==> src/rtl/pong_sound.sv <==
// pong_sound: classifies pong game events and plays one prioritised square-wave
// tone per event on a 1-bit audio pin.
// Ports:
//   clk_0        pixel clock
//   rst          asynchronous active-low reset
//   enable       1 = sound on, 0 = mute (forces IDLE)
//   sq_xpos/ypos square position; sq_shown square visible/moving
//   score_p1/p2  player scores; game_over, game_startup game-state flags
//   audio        square-wave output; busy tone playing
//   tone_id      0 none, 1 wall, 2 paddle, 3 score, 4 game over
module pong_sound #(
  parameter int unsigned MS_CYCLES   = 25_175,
  parameter int unsigned PADDLE_HALF = 27_432,
  parameter int unsigned WALL_HALF   = 55_945,
  parameter int unsigned SCORE_HALF  = 51_377,
  parameter int unsigned OVER_HALF   = 100_700,
  parameter int unsigned PADDLE_MS   = 96,
  parameter int unsigned WALL_MS     = 16,
  parameter int unsigned SCORE_MS    = 257,
  parameter int unsigned OVER_MS     = 500
) (
  input  logic       clk_0,
  input  logic       rst,
  input  logic       enable,
  input  logic [9:0] sq_xpos,
  input  logic [9:0] sq_ypos,
  input  logic       sq_shown,
  input  logic [3:0] score_p1,
  input  logic [3:0] score_p2,
  input  logic       game_over,
  input  logic       game_startup,
  output logic       audio,
  output logic       busy,
  output logic [2:0] tone_id
);

  localparam int unsigned PH_W  = 17;
  localparam int unsigned PRE_W = 15;
  localparam int unsigned DUR_W = 9;

  localparam logic [PRE_W-1:0] MS_LAST = PRE_W'(MS_CYCLES - 1);

  localparam logic [2:0] ID_NONE   = 3'd0;
  localparam logic [2:0] ID_WALL   = 3'd1;
  localparam logic [2:0] ID_PADDLE = 3'd2;
  localparam logic [2:0] ID_SCORE  = 3'd3;
  localparam logic [2:0] ID_OVER   = 3'd4;

  typedef enum logic {IDLE, PLAY} state_t;

  state_t            state_q, state_d;
  logic [9:0]        prev_x, prev_y;
  logic [3:0]        prev_s1, prev_s2;
  logic              prev_over;
  logic              xdir, xdir_valid, ydir, ydir_valid;
  logic              xdir_d, xdir_valid_d, ydir_d, ydir_valid_d;
  logic [PH_W-1:0]   phase, phase_d, half_m1, half_m1_d;
  logic [PRE_W-1:0]  pre, pre_d;
  logic [DUR_W-1:0]  dur, dur_d;
  logic              audio_d, busy_d;
  logic [2:0]        tone_id_d;

  // Per-axis single-step detection; anything else is a respawn jump
  logic [9:0] dx, dy;
  logic       x_inc, x_dec, y_inc, y_dec;
  assign dx    = sq_xpos - prev_x;
  assign dy    = sq_ypos - prev_y;
  assign x_inc = (dx == 10'd1);
  assign x_dec = (dx == 10'h3FF);
  assign y_inc = (dy == 10'd1);
  assign y_dec = (dy == 10'h3FF);

  // Event classification; a score change to 0 is a game reset, not a point
  logic mute, paddle_ev, wall_ev, score_ev, over_ev, accept;
  logic [2:0] ev_id;
  assign mute      = game_startup | ~enable;
  assign paddle_ev = xdir_valid & (x_inc | x_dec) & (x_inc != xdir);
  assign wall_ev   = ydir_valid & (y_inc | y_dec) & (y_inc != ydir);
  assign score_ev  = ((score_p1 != prev_s1) && (score_p1 != 4'd0)) ||
                     ((score_p2 != prev_s2) && (score_p2 != 4'd0));
  assign over_ev   = game_over & ~prev_over;

  always_comb begin
    ev_id = ID_NONE;
    if (over_ev)        ev_id = ID_OVER;
    else if (score_ev)  ev_id = ID_SCORE;
    else if (paddle_ev) ev_id = ID_PADDLE;
    else if (wall_ev)   ev_id = ID_WALL;
  end

  // Equal priority restarts the current tone
  assign accept = ~mute && (ev_id != ID_NONE) && (ev_id >= tone_id);

  // Direction tracking
  always_comb begin
    xdir_d       = xdir;
    xdir_valid_d = xdir_valid;
    ydir_d       = ydir;
    ydir_valid_d = ydir_valid;
    if (!sq_shown)          xdir_valid_d = 1'b0;
    else if (x_inc)         begin xdir_d = 1'b1; xdir_valid_d = 1'b1; end
    else if (x_dec)         begin xdir_d = 1'b0; xdir_valid_d = 1'b1; end
    else if (dx != 10'd0)   xdir_valid_d = 1'b0;
    if (!sq_shown)          ydir_valid_d = 1'b0;
    else if (y_inc)         begin ydir_d = 1'b1; ydir_valid_d = 1'b1; end
    else if (y_dec)         begin ydir_d = 1'b0; ydir_valid_d = 1'b1; end
    else if (dy != 10'd0)   ydir_valid_d = 1'b0;
  end

  // Tone FSM next-state and outputs
  always_comb begin
    state_d   = state_q;
    audio_d   = audio;
    busy_d    = busy;
    tone_id_d = tone_id;
    phase_d   = phase;
    pre_d     = pre;
    dur_d     = dur;
    half_m1_d = half_m1;
    if (mute) begin
      state_d   = IDLE;
      audio_d   = 1'b0;
      busy_d    = 1'b0;
      tone_id_d = ID_NONE;
      phase_d   = '0;
      pre_d     = '0;
      dur_d     = '0;
    end else if (accept) begin
      state_d   = PLAY;
      audio_d   = 1'b1;
      busy_d    = 1'b1;
      tone_id_d = ev_id;
      phase_d   = '0;
      pre_d     = '0;
      case (ev_id)
        ID_OVER:   begin half_m1_d = PH_W'(OVER_HALF - 1);   dur_d = DUR_W'(OVER_MS);   end
        ID_SCORE:  begin half_m1_d = PH_W'(SCORE_HALF - 1);  dur_d = DUR_W'(SCORE_MS);  end
        ID_PADDLE: begin half_m1_d = PH_W'(PADDLE_HALF - 1); dur_d = DUR_W'(PADDLE_MS); end
        default:   begin half_m1_d = PH_W'(WALL_HALF - 1);   dur_d = DUR_W'(WALL_MS);   end
      endcase
    end else if (state_q == PLAY) begin
      if (phase == half_m1) begin
        phase_d = '0;
        audio_d = ~audio;
      end else begin
        phase_d = phase + PH_W'(1);
      end
      if (pre == MS_LAST) begin
        pre_d = '0;
        dur_d = dur - DUR_W'(1);
        if (dur == DUR_W'(1)) begin
          state_d   = IDLE;
          audio_d   = 1'b0;
          busy_d    = 1'b0;
          tone_id_d = ID_NONE;
        end
      end else begin
        pre_d = pre + PRE_W'(1);
      end
    end
  end

  // State, history and output registers
  always_ff @(posedge clk_0 or negedge rst) begin
    if (!rst) begin
      state_q    <= IDLE;
      prev_x     <= '0;
      prev_y     <= '0;
      prev_s1    <= '0;
      prev_s2    <= '0;
      prev_over  <= 1'b0;
      xdir       <= 1'b0;
      xdir_valid <= 1'b0;
      ydir       <= 1'b0;
      ydir_valid <= 1'b0;
      phase      <= '0;
      pre        <= '0;
      dur        <= '0;
      half_m1    <= '0;
      audio      <= 1'b0;
      busy       <= 1'b0;
      tone_id    <= ID_NONE;
    end else begin
      state_q    <= state_d;
      prev_x     <= sq_xpos;
      prev_y     <= sq_ypos;
      prev_s1    <= score_p1;
      prev_s2    <= score_p2;
      prev_over  <= game_over;
      xdir       <= xdir_d;
      xdir_valid <= xdir_valid_d;
      ydir       <= ydir_d;
      ydir_valid <= ydir_valid_d;
      phase      <= phase_d;
      pre        <= pre_d;
      dur        <= dur_d;
      half_m1    <= half_m1_d;
      audio      <= audio_d;
      busy       <= busy_d;
      tone_id    <= tone_id_d;
    end
  end

endmodule

==> config.mk <==
export PLATFORM = ihp-sg13g2
export DESIGN_NAME = pong_sound
export DESIGN_NICKNAME = d
export VERILOG_FILES = /design/src/rtl/pong_sound.sv
export SDC_FILE = /design/constraint.sdc
export NUM_CORES = 1
export LEC_CHECK = 0
export ABC_CLOCK_PERIOD_IN_PS = 3200
export BUFFER_PORTS_ARGS = -buffer_cell sg13g2_buf_4
export CORE_MARGIN = 24
export CORE_UTILIZATION = 45
export CTS_CLUSTER_SIZE = 4
export DETAILED_ROUTE_END_ITERATION = 10
export PLACE_DENSITY = 0.68
export SYNTH_ARGS = -nofsm -noshare
export SYNTH_HDL_FRONTEND = slang
export SYNTH_SLANG_ARGS = --single-unit
==> constraint.sdc <==
create_clock -name clk_0 -period 3.2 [get_ports clk_0]
set_input_delay 0 -clock clk_0 [delete_from_list [all_inputs] [get_ports clk_0]]
set_output_delay 0 -clock clk_0 [all_outputs]
set_load 0.02 [all_outputs]
==> ihp-sg13g2_excerpts/config.mk <==
# Some lines of ihp-sg13g2/config.mk
# A value set with ?= is a default, which the design's own settings replace.
export DONT_USE_CELLS += \
sg13g2_lgcp_1 \
sg13g2_sighold \
sg13g2_slgcp_1 \
sg13g2_dfrbp_2
export IO_PLACER_V ?= Metal2
export IO_PLACER_H ?= Metal3
export CORE_MARGIN ?= 17.5
export PLACE_DENSITY ?= 0.65
export MIN_ROUTING_LAYER    ?= Metal2
export MAX_ROUTING_LAYER    ?= Metal5
==> ihp-sg13g2_excerpts/tech.lef <==
# Some lines of ihp-sg13g2/lef/sg13g2_tech.lef
LAYER Metal2
  TYPE ROUTING ;
  DIRECTION VERTICAL ;
  PITCH 0.48 ;
  WIDTH 0.20 ;
END Metal2
LAYER Metal3
  TYPE ROUTING ;
  DIRECTION HORIZONTAL ;
  PITCH 0.42 ;
  WIDTH 0.20 ;
END Metal3
LAYER Metal4
  TYPE ROUTING ;
  DIRECTION VERTICAL ;
  PITCH 0.48 ;
  WIDTH 0.20 ;
END Metal4
LAYER Metal5
  TYPE ROUTING ;
  DIRECTION HORIZONTAL ;
  PITCH 0.42 ;
  WIDTH 0.20 ;
END Metal5
# Some lines of ihp-sg13g2/lef/sg13g2_stdcell.lef
SITE CoreSite
  CLASS CORE ;
  SIZE 0.48 BY 3.78 ;
END CoreSite
==> ihp-sg13g2_excerpts/setRC.tcl <==
# Some lines of ihp-sg13g2/setRC.tcl
# Resistance in kohm and capacitance in pF, per um of wire. Final timing uses extracted values instead.
set_layer_rc -layer Metal2 -resistance 2.53519E-03 -capacitance 1.69121E-04
set_layer_rc -layer Metal3 -resistance 1.54329E-03 -capacitance 1.82832E-04
set_layer_rc -layer Metal4 -resistance 6.31424E-04 -capacitance 1.66454E-04
set_layer_rc -layer Metal5 -resistance 6.84051E-04 -capacitance 8.57431E-05
set_wire_rc -signal -resistance 2.07259E-03 -capacitance 1.73072E-04
set_wire_rc -clock -resistance 2.48603E-03 -capacitance 1.44812E-04
==> ihp-sg13g2_excerpts/cells.lib <==
/* An excerpt, not the whole library; the values are those that the flow read. Cells: for some kinds
   of gate, the type with the most instances after synthesis (run 1). Some cells of the worst setup
   path after synthesis (run 1) are included. Some of that path's arcs have their delay table, in
   full. Of an arc's conditions, only those that set its delay on the path are kept. Other cells,
   attributes and tables are omitted. */
/* ihp-sg13g2/lib/sg13g2_stdcell_typ_1p20V_25C.lib */
library (sg13g2_stdcell_typ_1p20V_25C) {
  delay_model : table_lookup;
  capacitive_load_unit (1,pf);
  leakage_power_unit : "1pW";
  time_unit : "1ns";
  voltage_unit : "1V";
  nom_temperature : 25;
  nom_voltage : 1.2;
  operating_conditions (sg13g2_stdcell_typ_1p20V_25C) {
    process : 1;
    temperature : 25;
    voltage : 1.2;
  }
  lu_table_template (TIMING_DELAY_7x7ds1) {
    variable_1 : input_net_transition;
    variable_2 : total_output_net_capacitance;
  }
  cell (sg13g2_a221oi_1) {
    area : 14.5152;
    pin (Y) {
      direction : "output";
      function : "!((A1*A2)+(B1*B2)+C1)";
      timing () {
        related_pin : "A1";
        timing_sense : negative_unate;
        timing_type : combinational;
        when : "(A2 * !B1 * !B2 * !C1)";
        cell_fall (TIMING_DELAY_7x7ds1) {
          index_1 ("0.0186, 0.0966, 0.174, 0.3294, 0.6408, 1.263, 2.5074");
          index_2 ("0.001, 0.0234, 0.039, 0.0648, 0.108, 0.18, 0.3");
          values ( \
            "0.0513112, 0.151401, 0.216943, 0.323935, 0.502083, 0.797444, 1.28912", \
            "0.0874307, 0.193523, 0.25923, 0.36619, 0.54412, 0.839857, 1.33134", \
            "0.111719, 0.232021, 0.300224, 0.408135, 0.586031, 0.881494, 1.37388", \
            "0.147314, 0.294523, 0.372509, 0.488092, 0.669152, 0.964636, 1.45568", \
            "0.197578, 0.389442, 0.485829, 0.623048, 0.824796, 1.13196, 1.62447", \
            "0.264848, 0.524419, 0.650969, 0.827479, 1.07415, 1.42764, 1.95458", \
            "0.351872, 0.70733, 0.880998, 1.11602, 1.44133, 1.88687, 2.51316" \
          );
        }
      }
    }
    pin (A1) {
      direction : "input";
      capacitance : 0.00296655;
    }
    pin (A2) {
      direction : "input";
      capacitance : 0.00300247;
    }
    pin (B1) {
      direction : "input";
      capacitance : 0.00292453;
    }
    pin (B2) {
      direction : "input";
      capacitance : 0.00302059;
    }
    pin (C1) {
      direction : "input";
      capacitance : 0.0028559;
    }
  }
  cell (sg13g2_dfrbpq_1) {
    area : 48.9888;
    cell_leakage_power : 510.516;
    pin (Q) {
      direction : "output";
      function : "IQ";
    }
    pin (CLK) {
      direction : "input";
      capacitance : 0.00276968;
    }
    pin (D) {
      direction : "input";
      capacitance : 0.00141962;
    }
    pin (RESET_B) {
      direction : "input";
      capacitance : 0.00508666;
    }
    ff (IQ,IQN) {
      clear : "RESET_B'";
      clocked_on : "CLK";
      next_state : "D";
    }
  }
  cell (sg13g2_nor2_1) {
    area : 7.2576;
    cell_leakage_power : 82.9235;
    pin (Y) {
      direction : "output";
      function : "!(A+B)";
    }
    pin (A) {
      direction : "input";
      capacitance : 0.00304068;
    }
    pin (B) {
      direction : "input";
      capacitance : 0.00291906;
    }
  }
  cell (sg13g2_nor4_1) {
    area : 10.8864;
    pin (Y) {
      direction : "output";
      function : "!(A+B+C+D)";
      timing () {
        related_pin : "B";
        timing_sense : negative_unate;
        timing_type : combinational;
        cell_rise (TIMING_DELAY_7x7ds1) {
          index_1 ("0.0186, 0.0966, 0.174, 0.3294, 0.6408, 1.263, 2.5074");
          index_2 ("0.001, 0.0234, 0.039, 0.0648, 0.108, 0.18, 0.3");
          values ( \
            "0.110973, 0.377816, 0.561058, 0.863887, 1.37066, 2.21586, 3.62286", \
            "0.136035, 0.404107, 0.587948, 0.891238, 1.39861, 2.24406, 3.65119", \
            "0.152795, 0.425111, 0.609337, 0.912966, 1.42021, 2.26533, 3.6744", \
            "0.176436, 0.465207, 0.650311, 0.954239, 1.46609, 2.30749, 3.71512", \
            "0.20601, 0.536736, 0.730395, 1.03846, 1.54689, 2.39279, 3.80151", \
            "0.242056, 0.649116, 0.865109, 1.19216, 1.71385, 2.56176, 3.97013", \
            "0.303205, 0.820733, 1.07775, 1.44935, 2.01475, 2.89457, 4.31428" \
          );
        }
      }
    }
    pin (A) {
      direction : "input";
      capacitance : 0.00298675;
    }
    pin (B) {
      direction : "input";
      capacitance : 0.003003;
    }
    pin (C) {
      direction : "input";
      capacitance : 0.00297233;
    }
    pin (D) {
      direction : "input";
      capacitance : 0.00283259;
    }
  }
  cell (sg13g2_o21ai_1) {
    area : 9.072;
    cell_leakage_power : 126.64;
    pin (Y) {
      direction : "output";
      function : "!((A1+A2)*B1)";
    }
    pin (A1) {
      direction : "input";
      capacitance : 0.00337155;
    }
    pin (A2) {
      direction : "input";
      capacitance : 0.0033406;
    }
    pin (B1) {
      direction : "input";
      capacitance : 0.00320963;
    }
  }
}
; Cells and area after synthesis (run 1), for the excerpt's cell types
[synth_cells_by_type]
columns = lib_cell, count, total_area_um2
row1 = dfrbpq_1, 92, 4507.0
row2 = nor2_1, 75, 544.3
row3 = o21ai_1, 71, 644.1
row4 = nor4_1, 22, 239.5
row5 = a221oi_1, 13, 188.7
row6 = types not in the excerpt (33), 520, 5269.6
row7 = total, 793, 11393.2

; Worst setup path after synthesis (run 1), arc by arc
; OpenSTA, ideal clock, no wires.
[synth_launch]
path_type = reg2reg
launch_clock_arrival_ns = 0.0000
[synth_path_arcs]
columns = lib_cell, arc, edge_in_out, in_slew_ns, output_load_pF, arc_delay_ns
row1 = dfrbpq_1, CLK->Q, rise->rise, 0.0000, 0.0148, 0.1875
row2 = nor2b_1, B_N->Y, rise->rise, 0.0702, 0.0184, 0.1959
row3 = and3_1, B->X, rise->rise, 0.1672, 0.0086, 0.1768
row4 = or3_1, B->X, rise->rise, 0.0557, 0.0039, 0.0890
row5 = buf_4, A->X, rise->rise, 0.0326, 0.0260, 0.0988
row6 = a21oi_1, A2->Y, rise->fall, 0.0434, 0.0030, 0.0616
row7 = nor4_1, B->Y, fall->rise, 0.0441, 0.0059, 0.1773
row8 = a221oi_1, A1->Y, rise->fall, 0.1610, 0.0059, 0.1335
row9 = a221oi_1, B2->Y, fall->rise, 0.1052, 0.0074, 0.1967
row10 = mux2_2, S->X, rise->fall, 0.1647, 0.0084, 0.2248
row11 = or3_2, A->X, fall->fall, 0.0448, 0.0147, 0.2034
row12 = a22oi_1, B2->Y, fall->rise, 0.0596, 0.0039, 0.0809
row13 = buf_4, A->X, rise->rise, 0.0770, 0.0306, 0.1266
row14 = buf_16, A->X, rise->rise, 0.0492, 0.0358, 0.0777
row15 = nor3_1, C->Y, rise->fall, 0.0243, 0.0030, 0.0302
row16 = nor3_1, B->Y, fall->rise, 0.0367, 0.0014, 0.0808
[synth_capture]
arrival_ns = 2.1415
required_ns = 3.0687
slack_ns = 0.9272

==> results of run 1 <==
## registers in the layout, indices dropped and copies added, names as in the netlist, 3 cells and up
name     cells
prev_x      10
half_m1     12
prev_y      10
tone_id      3
prev_s1      4
phase       17
prev_s2      4
dur          9
pre         15
## cells in the mapped netlist, types with 2 or more instances
cell type,n,area share (%)
sg13g2_a22oi_1,33,3.1
sg13g2_o21ai_1,71,5.7
sg13g2_or3_1,8,0.89
sg13g2_nand2_2,2,0.19
sg13g2_xor2_1,19,2.4
sg13g2_a221oi_1,13,1.7
sg13g2_and2_1,34,2.7
sg13g2_or2_1,12,0.96
sg13g2_nor2_1,75,4.8
sg13g2_nand2b_2,3,0.38
sg13g2_buf_8,3,0.62
sg13g2_xnor2_1,20,2.5
sg13g2_nand3_1,25,2.0
sg13g2_nand2b_1,27,2.1
sg13g2_buf_1,22,1.4
sg13g2_nor3_2,2,0.29
sg13g2_and3_1,13,1.4
sg13g2_a21oi_1,55,4.4
sg13g2_a21oi_2,2,0.25
sg13g2_a21o_1,16,1.8
sg13g2_or3_2,3,0.38
sg13g2_nand3b_1,4,0.45
sg13g2_or4_1,6,0.76
sg13g2_nand2_1,47,3.0
sg13g2_nor3_1,29,2.3
sg13g2_mux2_1,8,1.3
sg13g2_buf_2,9,0.72
sg13g2_nand4_1,19,1.8
sg13g2_nor2b_1,31,2.5
sg13g2_and4_1,9,1.1
sg13g2_dfrbpq_1,92,40
sg13g2_inv_1,44,2.1
sg13g2_nor4_1,22,2.1
sg13g2_buf_4,11,1.4
## cells by family (layout without fill, tap and decap cells)
group	after synthesis	after routing	synth area share, %
AOI/OAI and AO/OA	190	190	16.9
xor gates and xnor gates	39	39	4.97
buffers and inverters	90	175	6.64
DFF	92	92	39.6
muxes	9	9	1.45
and+or+nand+nor	373	373	30.5
## metal layers
layer | wire [µm] | share of wire [%] | vias to the layer above | track usage [%]
Metal5 | 4 | 0.019 | - | 0
Metal4 | 605 | 2.9 | 2 | 0.0620
Metal3 | 9270 | 44 | 137 | 10.6
Metal2 | 11100 | 53 | 2690 | 17.2
Metal1 | - | - | 3015 | -
## power by group
part	switching, µW	total, µW	internal, µW
registers	25.2	1610	1580
logic	184	335	152
clock network	349	1100	752
## critical path: stages, from the launching register on
cell and delay (ns):
sg13g2_dfrbpq_1 0.22, sg13g2_nor2b_1 0.24, sg13g2_and3_1 0.21, sg13g2_or3_1 0.11, sg13g2_buf_1 0.15, sg13g2_a21oi_1 0.10
sg13g2_nor4_1 0.21, sg13g2_a221oi_1 0.15, sg13g2_a221oi_1 0.22, sg13g2_mux2_2 0.23, sg13g2_or3_2 0.21, sg13g2_a21oi_2 0.14
sg13g2_nand2_1 0.17, sg13g2_buf_1 0.16, sg13g2_a21o_1 0.14
## final timing paths
check | endpoint | slack [ns]
max in group asynchronous | prev_y[8]$_DFF_PN0_ | 1.98
min in group asynchronous | phase[7]$_DFFE_PN0P_ | 0.29
hold reg to reg | xdir$_DFFE_PN0P_ | 0.30
setup / recovery | half_m1[6]$_DFFE_PN0P_ | 0.41
setup reg to reg | half_m1[6]$_DFFE_PN0P_ | 0.41
hold / removal | half_m1[3]$_DFFE_PN0P_ | 0.1
## per-stage QoR
stage	total power, µW	setup slack, ns
6_report	3050	0.415
5_1_grt	3150	0.192
4_1_cts	3060	0.453
3_5_place_dp	1930	0.473
3_3_place_gp	1920	0.557
2_1_floorplan	1840	0.927
## final cells by class
cell class,count,area [µm²],share of cell area [%]
repair buffers,110,1380,10.6
flip-flops and latches,92,4510,34.6
clock buffers,17,749,5.75
multi-input cells,611,6130,47.1
clock inverters,4,21.8,0.167
inverters,44,240,1.84
## repair_timing
action                     in CTS  in global routing
setup endpoints to repair       0                  0
hold buffers                   33                  0
hold endpoints to repair       38                  0
==> results.json, run 1 <==
{
  "outcome": "finished with violations",
  "failed_checks": "fanout limit",
  "maxCapViolations": 0,
  "yosys.cell_types.count": 38,
  "dieWidth_um": 207,
  "synthesis.area_per_instance_um2": 14.4,
  "grt_pass1_vias": 5808,
  "worstHoldPathType": "input port to register",
  "clock_tree.htree_level_count": 4,
  "cts_setup_buffers": 0,
  "netlist_area_um2": 11400,
  "final_cell_mix": "92 x sg13g2_dfrbpq_1, 75 x sg13g2_nor2_1, 71 x sg13g2_o21ai_1, 55 x sg13g2_a21oi_1, 48 x sg13g2_inv_1",
  "cts_buffers": 17,
  "post-route-min-period_ns": 2.79,
  "power_density_nw_per_um2": 234,
  "period_share_pct": 87.0,
  "grt_antenna_before_repair": 0,
  "drive_above_1_share_pct": 8.31,
  "detail_route.wl_per_cell_um": 23.9,
  "crit_fanout": 8,
  "wire_length_of_the_first_global_routing_pass_um": 34700,
  "worst_hold_path_stage_count": 4,
  "cts.reportedPaths.clkPinSlew_ns": 0.03,
  "gr-usage-all-layers_pct": 6.79,
  "cts_max_path_buffers": 2,
  "most_common_cell_after_layout_fill_and_taps_aside": "sg13g2_dfrbpq_1",
  "drtIter0Drc": 404,
  "antenna_left": 0,
  "effective_utilization_at_floorplan_pct": 46.3,
  "grt_max_degree": 17,
  "rows": 41,
  "cts_tree": "built",
  "dp.cells": 824,
  "hold_violations": 0,
  "slew-limit-headroom_pct": 80.6,
  "synth_ff_type": "sg13g2_dfrbpq_1",
  "skew_ns": 0.00699,
  "syn-num-nets": 827,
  "fillCellCount": 1376,
  "critPathArrivalTime_ns": 2.96,
  "clkLatencyLatePin_ns": 0.30,
  "ys_seq_elements": 92,
  "peakVddDrop_mv": 4.47,
  "number_of_cells_on_the_worst_reg_to_reg_path": 14,
  "hp-start": "game_startup",
  "final.setup.tns_ns": 0,
  "buffer_ports.inserted": 38,
  "floorplan.die_area_um2": 42900,
  "pin_count": 39,
  "synth_warnings": 1,
  "netlist_instances": 793,
  "slew_viols_final": 0,
  "drv_fanout": 1,
  "cp-end-kind": "register",
  "cts_root_buf": "sg13g2_buf_8",
  "worst_slew_pin_slew_ns": 0.487,
  "final_standard_cell_area_without_fillers_um2": 13000,
  "drc": 0,
  "layout.cells.non_filler": 878,
  "detailroute.via_count": 5844,
  "finalCoreUtilization_pct": 52.9,
  "worst_r2r_startpoint": "prev_x[0]$_DFF_PN0_",
  "die_h_um": 207,
  "cts_resized": 0,
  "cp.required_ns": 3.38,
  "layout_area_overhead_pct": 14.3,
  "coreArea_um2": 24600,
  "setup.worst_path.start": "prev_x[0]$_DFF_PN0_",
  "hpwl_um": 15900,
  "num_antenna_cells": 0,
  "timing_worst_setup_path_type": "register to register",
  "maxClockFrequency_mhz": 359,
  "route.final.wire_length_um": 21000,
  "worstSetupStartpointType": "register",
  "first_pass_drt_iterations": 5,
  "synth_sequential_area_ratio_pct": 39.6,
  "power_leakage_uw": 0.804,
  "via_density_per_instance": 6.66,
  "grt_setup_unrepaired": "false",
  "cts.sink_count": 92,
  "final_net_count": 910,
  "routabilityCongestion": 0.477,
  "well_tap_count": 0,
  "post_dp_cell_area_um2": 11700,
  "grt.overflow.total": 0,
  "setup_viol": 0,
  "hold-worst-slack_ns": 0.0980
}
Power figures use the tool's default switching activity.
==> inputs of run 2 (changes only) <==
- GPL_TIMING_DRIVEN: default -> 0
==> run 2 against run 1 <==
The flow still finishes with violations (fanout limit). Cell area rose by 3.8%. Sequential share of layout area fell by 1.3 points. Final cell count rose by 4.9%. Total power rose by 0.93%. Critical path type unchanged.
==> results.json, run 2 (same netlist as run 1, synthesis figures left out) <==
{
  "outcome": "finished with violations",
  "failed_checks": "fanout limit",
  "top_register": "phase",
  "routabilityCongestion": 0.479,
  "cts.sink_count": 92,
  "slowest_cell_on_the_critical_path": "sg13g2_a221oi_1",
  "slew_viols_final": 0,
  "worstHoldPathType": "input port to async pin",
  "clkLatencyLatePin_ns": 0.30,
  "effective_utilization_at_floorplan_pct": 46.3,
  "grt_max_degree": 17,
  "final_net_count": 953,
  "first_pass_drt_iterations": 4,
  "via_density_per_instance": 6.36,
  "maxClockFrequency_mhz": 334,
  "hold_violations": 0,
  "grt.overflow.total": 0,
  "well_tap_count": 0,
  "drc": 0,
  "grt_antenna_before_repair": 0,
  "skew_ns": 0.00468,
  "drtIter0Drc": 317,
  "worstPathBufferInverterCount": 8,
  "slew-limit-headroom_pct": 86.7,
  "die_h_um": 207,
  "grt_setup_unrepaired": "false",
  "reg.largest.list": "phase x17, pre x15, half_m1 x12",
  "dieWidth_um": 207,
  "cp_top_family": "simple AND/OR/NAND/NOR gates",
  "number_of_cells_on_the_worst_reg_to_reg_path": 19,
  "grt_pass1_vias": 6002,
  "multiInputGateArea_um2": 6150,
  "worst_slew_pin_slew_ns": 0.332,
  "cts_root_buf": "sg13g2_buf_8",
  "critPathArrivalTime_ns": 3.17,
  "cts_buffers": 17,
  "power_density_nw_per_um2": 227,
  "drv_fanout": 1,
  "path_depth": 19,
  "hpwl_um": 16300,
  "gr-usage-all-layers_pct": 7.04,
  "worst_path_most_repeated_cell": "sg13g2_buf_2",
  "most_common_cell_after_layout_fill_and_taps_aside": "sg13g2_dfrbpq_1",
  "finalCoreUtilization_pct": 54.9,
  "worstSetupStartpointType": "register",
  "maxCapViolations": 0,
  "coreArea_um2": 24600,
  "cp.required_ns": 3.38,
  "timing.reg2reg.setup_slack_ns": 0.21,
  "detail_route.wl_per_cell_um": 23.4,
  "seqCellArea_um2": 4510,
  "wire_length_of_the_first_global_routing_pass_um": 36000,
  "layout_area_overhead_pct": 18.7,
  "power_leakage_uw": 0.777,
  "crit_fanout": 8,
  "route.final.wire_length_um": 21600,
  "pin_count": 39,
  "critPathMaxStageDelay_ns": 0.27,
  "crit_path_cell_trace": "buf_2, nand2b_1, and3_1, or3_1, buf_4, buf_1, and4_1, nor4_2, a221oi_1, a221oi_1, mux2_2, or3_2, a22oi_1, buf_4, buf_16, buf_2, buf_8, buf_2, nor2_1",
  "period_share_pct": 93.5,
  "timing_worst_setup_path_type": "register to register",
  "setup_viol": 0,
  "cp-end-kind": "register",
  "cts.reportedPaths.clkPinSlew_ns": 0.03,
  "reg2reg_to": "phase[10]$_DFFE_PN0P_",
  "cts_tree": "built",
  "floorplan.die_area_um2": 42900,
  "worst_r2r_startpoint": "prev_x[2]$_DFF_PN0_",
  "clock_tree.htree_level_count": 4,
  "cts_max_path_buffers": 2,
  "buffer_ports.inserted": 38,
  "final_cell_mix": "92 x sg13g2_dfrbpq_1, 75 x sg13g2_nor2_1, 71 x sg13g2_o21ai_1, 57 x sg13g2_buf_1, 55 x sg13g2_a21oi_1",
  "peakVddDrop_mv": 3.43,
  "rows": 41,
  "post-route-min-period_ns": 2.99,
  "fillCellCount": 1375,
  "num_antenna_cells": 0,
  "hold-worst-slack_ns": 0.0257,
  "detailroute.via_count": 5855,
  "drive_above_1_share_pct": 10.6,
  "antenna_left": 0,
  "largest_register_ffs": 17
}
[run 2: cell types whose count changed in the layout (fill, tap and decap cells not counted), moves of 3 or more]
cell          previous run  this run
sg13g2_buf_8             1         4
sg13g2_buf_2             3        11
sg13g2_buf_1            36        57
sg13g2_buf_4            38        49
[run 2: report_power, final]
part	total [µW]	switching (µW)	internal [µW]
Clock	1110	358	752
Sequential	1600	19.7	1580
Combinational	360	193	167
[run 2: area by class of cell]
cell class / count / share of cell area [%]
multi-input combinational: 611 / 45.4
inverter: 44 / 1.77
clock buffer: 17 / 5.54
timing repair buffer: 107 / 9.95
sequential: 92 / 33.3
clock inverter: 4 / 0.161
buffer: 46 / 3.82
[run 2: how the worst max path moves through the flow]
stage               slack [ns]                start                     to
detailed placement       -0.14  prev_x[0]$_DFF_PN0_    pre[14]$_DFFE_PN0P_
global placement          0.52  prev_x[0]$_DFF_PN0_     dur[2]$_DFFE_PN0P_
CTS                       0.01  prev_x[1]$_DFF_PN0_     dur[3]$_DFFE_PN0P_
finish                    0.21  prev_x[2]$_DFF_PN0_  phase[10]$_DFFE_PN0P_
floorplan                 0.93  prev_x[0]$_DFF_PN0_     dur[2]$_DFFE_PN0P_
global route             0.004  prev_x[1]$_DFF_PN0_    pre[14]$_DFFE_PN0P_
[run 2: timing repair]
| action | CTS | global route |
|---|---|---|
| resized for setup | 2 | 2 |
| pin swaps | 1 | 3 |
| hold buffers | 32 | 0 |
| setup buffers | 1 | 2 |
| setup endpoints to repair | 8 | 15 |
| hold endpoints to repair | 34 | 0 |
[run 2: per-layer routing]
metal	track usage, %	up-vias	routed length (µm)
Metal1	-	3116	-
Metal2	16.8	2677	10900
Metal3	11.8	62	10200
Metal4	0	0	405
Metal5	0	-	0
[run 2: metrics by stage]
step	total power (µW)	cell area, µm²	instances	setup TNS, ns	setup WS (ns)
4_1_cts	3090	13500	919	0	0.0107
2_1_floorplan	1840	11400	793	0	0.927
3_3_place_gp	1940	11900	831	0	0.518
3_5_place_dp	1950	12200	865	-0.951	-0.137
5_1_grt	3180	13500	921	0	0.00408
6_report	3070	13500	921	0	0.209
==> inputs of run 3 (changes only) <==
- PLACE_DENSITY: 0.68 -> 0.63
==> run 3 against run 2 <==
The run still ends with fanout limit unresolved. Cell area about the same. Fmax increased by 2.1%. Wire length is 4.5% higher. Non-clock buffer count shrank 1. Worst setup slack improved by 0.062 ns. Critical path depth unchanged. Via count is 2.4% higher. Global-route usage is 0.26 points higher. Hold slack gained 0.046 ns.
==> results.json, run 3 (same netlist as run 1, synthesis figures left out) <==
{
  "outcome": "finished with violations",
  "most_common_cell_after_layout_fill_and_taps_aside": "sg13g2_dfrbpq_1",
  "worstSetupStartpointType": "register",
  "grt_max_degree": 17,
  "hold_violations": 0,
  "seqCellArea_um2": 4510,
  "crit_path_cell_trace": "buf_1, inv_1, a221oi_1, or3_1, buf_4, buf_2, a21oi_1, nor4_2, a221oi_1, a221oi_1, mux2_2, or3_2, a22oi_1, buf_4, buf_16, buf_2, buf_8, buf_2, nor2_1",
  "reg2reg_to": "dur[1]$_DFFE_PN0P_",
  "cp-end-kind": "register",
  "share_seq_of_total_power_pct": 52.0,
  "post-route-min-period_ns": 2.93,
  "drtIter0Drc": 418,
  "dieWidth_um": 207,
  "effective_utilization_at_floorplan_pct": 46.3,
  "cts_tree": "built",
  "final.setup.tns_ns": 0,
  "die_h_um": 207,
  "cp.required_ns": 3.38,
  "rows": 41,
  "grt.overflow.total": 0,
  "power_leakage_uw": 0.778,
  "timing_worst_setup_path_type": "register to register",
  "coreArea_um2": 24600,
  "power.switching_fraction_pct": 18.9,
  "num_antenna_cells": 0,
  "largest_register_ffs": 17,
  "layout_area_overhead_pct": 18.7,
  "cts_root_buf": "sg13g2_buf_8",
  "dr_wl_metal3_um": 10200,
  "floorplan.die_area_um2": 42900,
  "buffer_ports.inserted": 38,
  "wire_length_of_the_first_global_routing_pass_um": 37300,
  "gr-usage-all-layers_pct": 7.30,
  "slew-limit-headroom_pct": 86.4,
  "first_pass_drt_iterations": 4,
  "hp-start": "game_startup",
  "power_density_nw_per_um2": 228,
  "timing.reg2reg.setup_slack_ns": 0.27,
  "metal2Wirelength_um": 11700,
  "drive_above_1_share_pct": 10.8,
  "maxCapViolations": 0,
  "well_tap_count": 0,
  "worst_r2r_startpoint": "prev_x[1]$_DFF_PN0_",
  "number_of_cells_on_the_worst_reg_to_reg_path": 19,
  "top_layer": "Metal4",
  "grt_antenna_before_repair": 0,
  "worst_hold_path_stage_count": 4,
  "slew_viols_final": 0,
  "cts.sink_count": 92,
  "routabilityCongestion": 0.509,
  "clkLatencyLatePin_ns": 0.30,
  "multiInputGateArea_um2": 6150,
  "cts_max_path_buffers": 2,
  "whs_endpoint": "half_m1[3]$_DFFE_PN0P_",
  "reg.largest.list": "phase x17, pre x15, half_m1 x12",
  "detailroute.via_count": 5995,
  "switchingPower_uw": 584,
  "drc": 0,
  "fillCellCount": 1370,
  "route.final.wire_length_um": 22500,
  "pin_count": 39,
  "hpwl_um": 17100,
  "failed_checks": "fanout limit",
  "critPathArrivalTime_ns": 3.11,
  "detail_route.wl_per_cell_um": 24.5,
  "combinationalPowerShare_pct": 11.8,
  "worst_slew_pin_slew_ns": 0.341,
  "post_dp_cell_area_um2": 12200,
  "period_share_pct": 91.6,
  "drv_fanout": 1,
  "final_standard_cell_area_without_fillers_um2": 13500,
  "clockPowerShare_pct": 36.2,
  "setup_viol": 0,
  "antenna_left": 0,
  "worstHoldPathType": "input port to register",
  "via_density_per_instance": 6.52,
  "final_cell_mix": "92 x sg13g2_dfrbpq_1, 75 x sg13g2_nor2_1, 71 x sg13g2_o21ai_1, 55 x sg13g2_buf_1, 55 x sg13g2_a21oi_1",
  "clock_tree.htree_level_count": 4,
  "crit_fanout": 8,
  "critPathMaxStageDelay_ns": 0.23,
  "skew_ns": 0.00416,
  "dp.cells": 864,
  "cts_buffers": 17,
  "grt_setup_unrepaired": "false",
  "metal4_length_um": 613,
  "slowest_cell_on_the_critical_path": "sg13g2_mux2_2",
  "cts.reportedPaths.clkPinSlew_ns": 0.03,
  "maxClockFrequency_mhz": 341,
  "grt_pass1_vias": 6061,
  "layout.cells.non_filler": 920,
  "final_net_count": 952,
  "peakVddDrop_mv": 2.32,
  "top_register": "phase",
  "power.internal_uw": 2500,
  "finalCoreUtilization_pct": 54.9
}
run 3: what timing repair did:
item | in CTS | in global routing
setup endpoints to repair | 8 | 12
endpoints found under the hold margin | 34 | 0
setup buffers | 0 | 3
gates resized for setup | 3 | 2
hold buffers | 32 | 0
pin swaps | 0 | 4
run 3: worst max path at each step:
stage	from	to	slack [ns]	cells after the start
after floorplan	prev_x[0]$_DFF_PN0_	dur[2]$_DFFE_PN0P_	0.93	15
after global placement	prev_x[0]$_DFF_PN0_	dur[2]$_DFFE_PN0P_	0.55	15
after detailed placement	prev_x[0]$_DFF_PN0_	dur[1]$_DFFE_PN0P_	-0.10	18
after CTS	prev_x[1]$_DFF_PN0_	dur[1]$_DFFE_PN0P_	0.09	19
after global routing	prev_x[1]$_DFF_PN0_	dur[1]$_DFFE_PN0P_	0.04	19
final	prev_x[1]$_DFF_PN0_	dur[1]$_DFFE_PN0P_	0.27	19
run 3: cell type report:
| type | instances | share of cell area, % |
|---|---|---|
| Clock inverter | 4 | 0.161 |
| Clock buffer | 17 | 5.54 |
| Buffer | 46 | 3.82 |
| Timing Repair Buffer | 106 | 9.92 |
| Multi-Input combinational cell | 611 | 45.5 |
| Sequential cell | 92 | 33.3 |
| Inverter | 44 | 1.77 |
run 3: power groups by stage:
| stage | logic, µW | registers, µW | clock network [µW] |
|---|---|---|---|
| after floorplan | 222 | 1610 | 0 |
| after global placement | 315 | 1620 | 0 |
| after detailed placement | 335 | 1620 | 0 |
| after CTS | 362 | 1610 | 1140 |
| after global routing | 404 | 1610 | 1170 |
| final | 364 | 1610 | 1120 |
run 3: worst max-delay path, delay by kind of cell, from the launching register on:
family / cells / cell delay [ns]
AOI/OAI and AO/OA: 5 / 0.79
DFF: 1 / 0.17
and+or+nand+nor: 4 / 0.59
muxes: 1 / 0.23
buffers and inverters: 9 / 1.03
run 3: per-layer routing:
| layer | vias to the layer above | global-route usage, % |
|---|---|---|
| Metal1 | 3116 | - |
| Metal4 | 0 | 0.0310 |
| Metal5 | - | 0 |
| Metal2 | 2747 | 17.9 |
| Metal3 | 132 | 11.9 |
run 3: stage by stage:
step | total power (µW) | hold slack (ns) | setup slack, ns
after floorplan | 1840 | 0.0322 | 0.927
after global routing | 3180 | 0.0800 | 0.0387
final | 3090 | 0.0717 | 0.270
after detailed placement | 1950 | 0.0954 | -0.100
after CTS | 3100 | 0.0669 | 0.0863
after global placement | 1930 | 0.0948 | 0.550
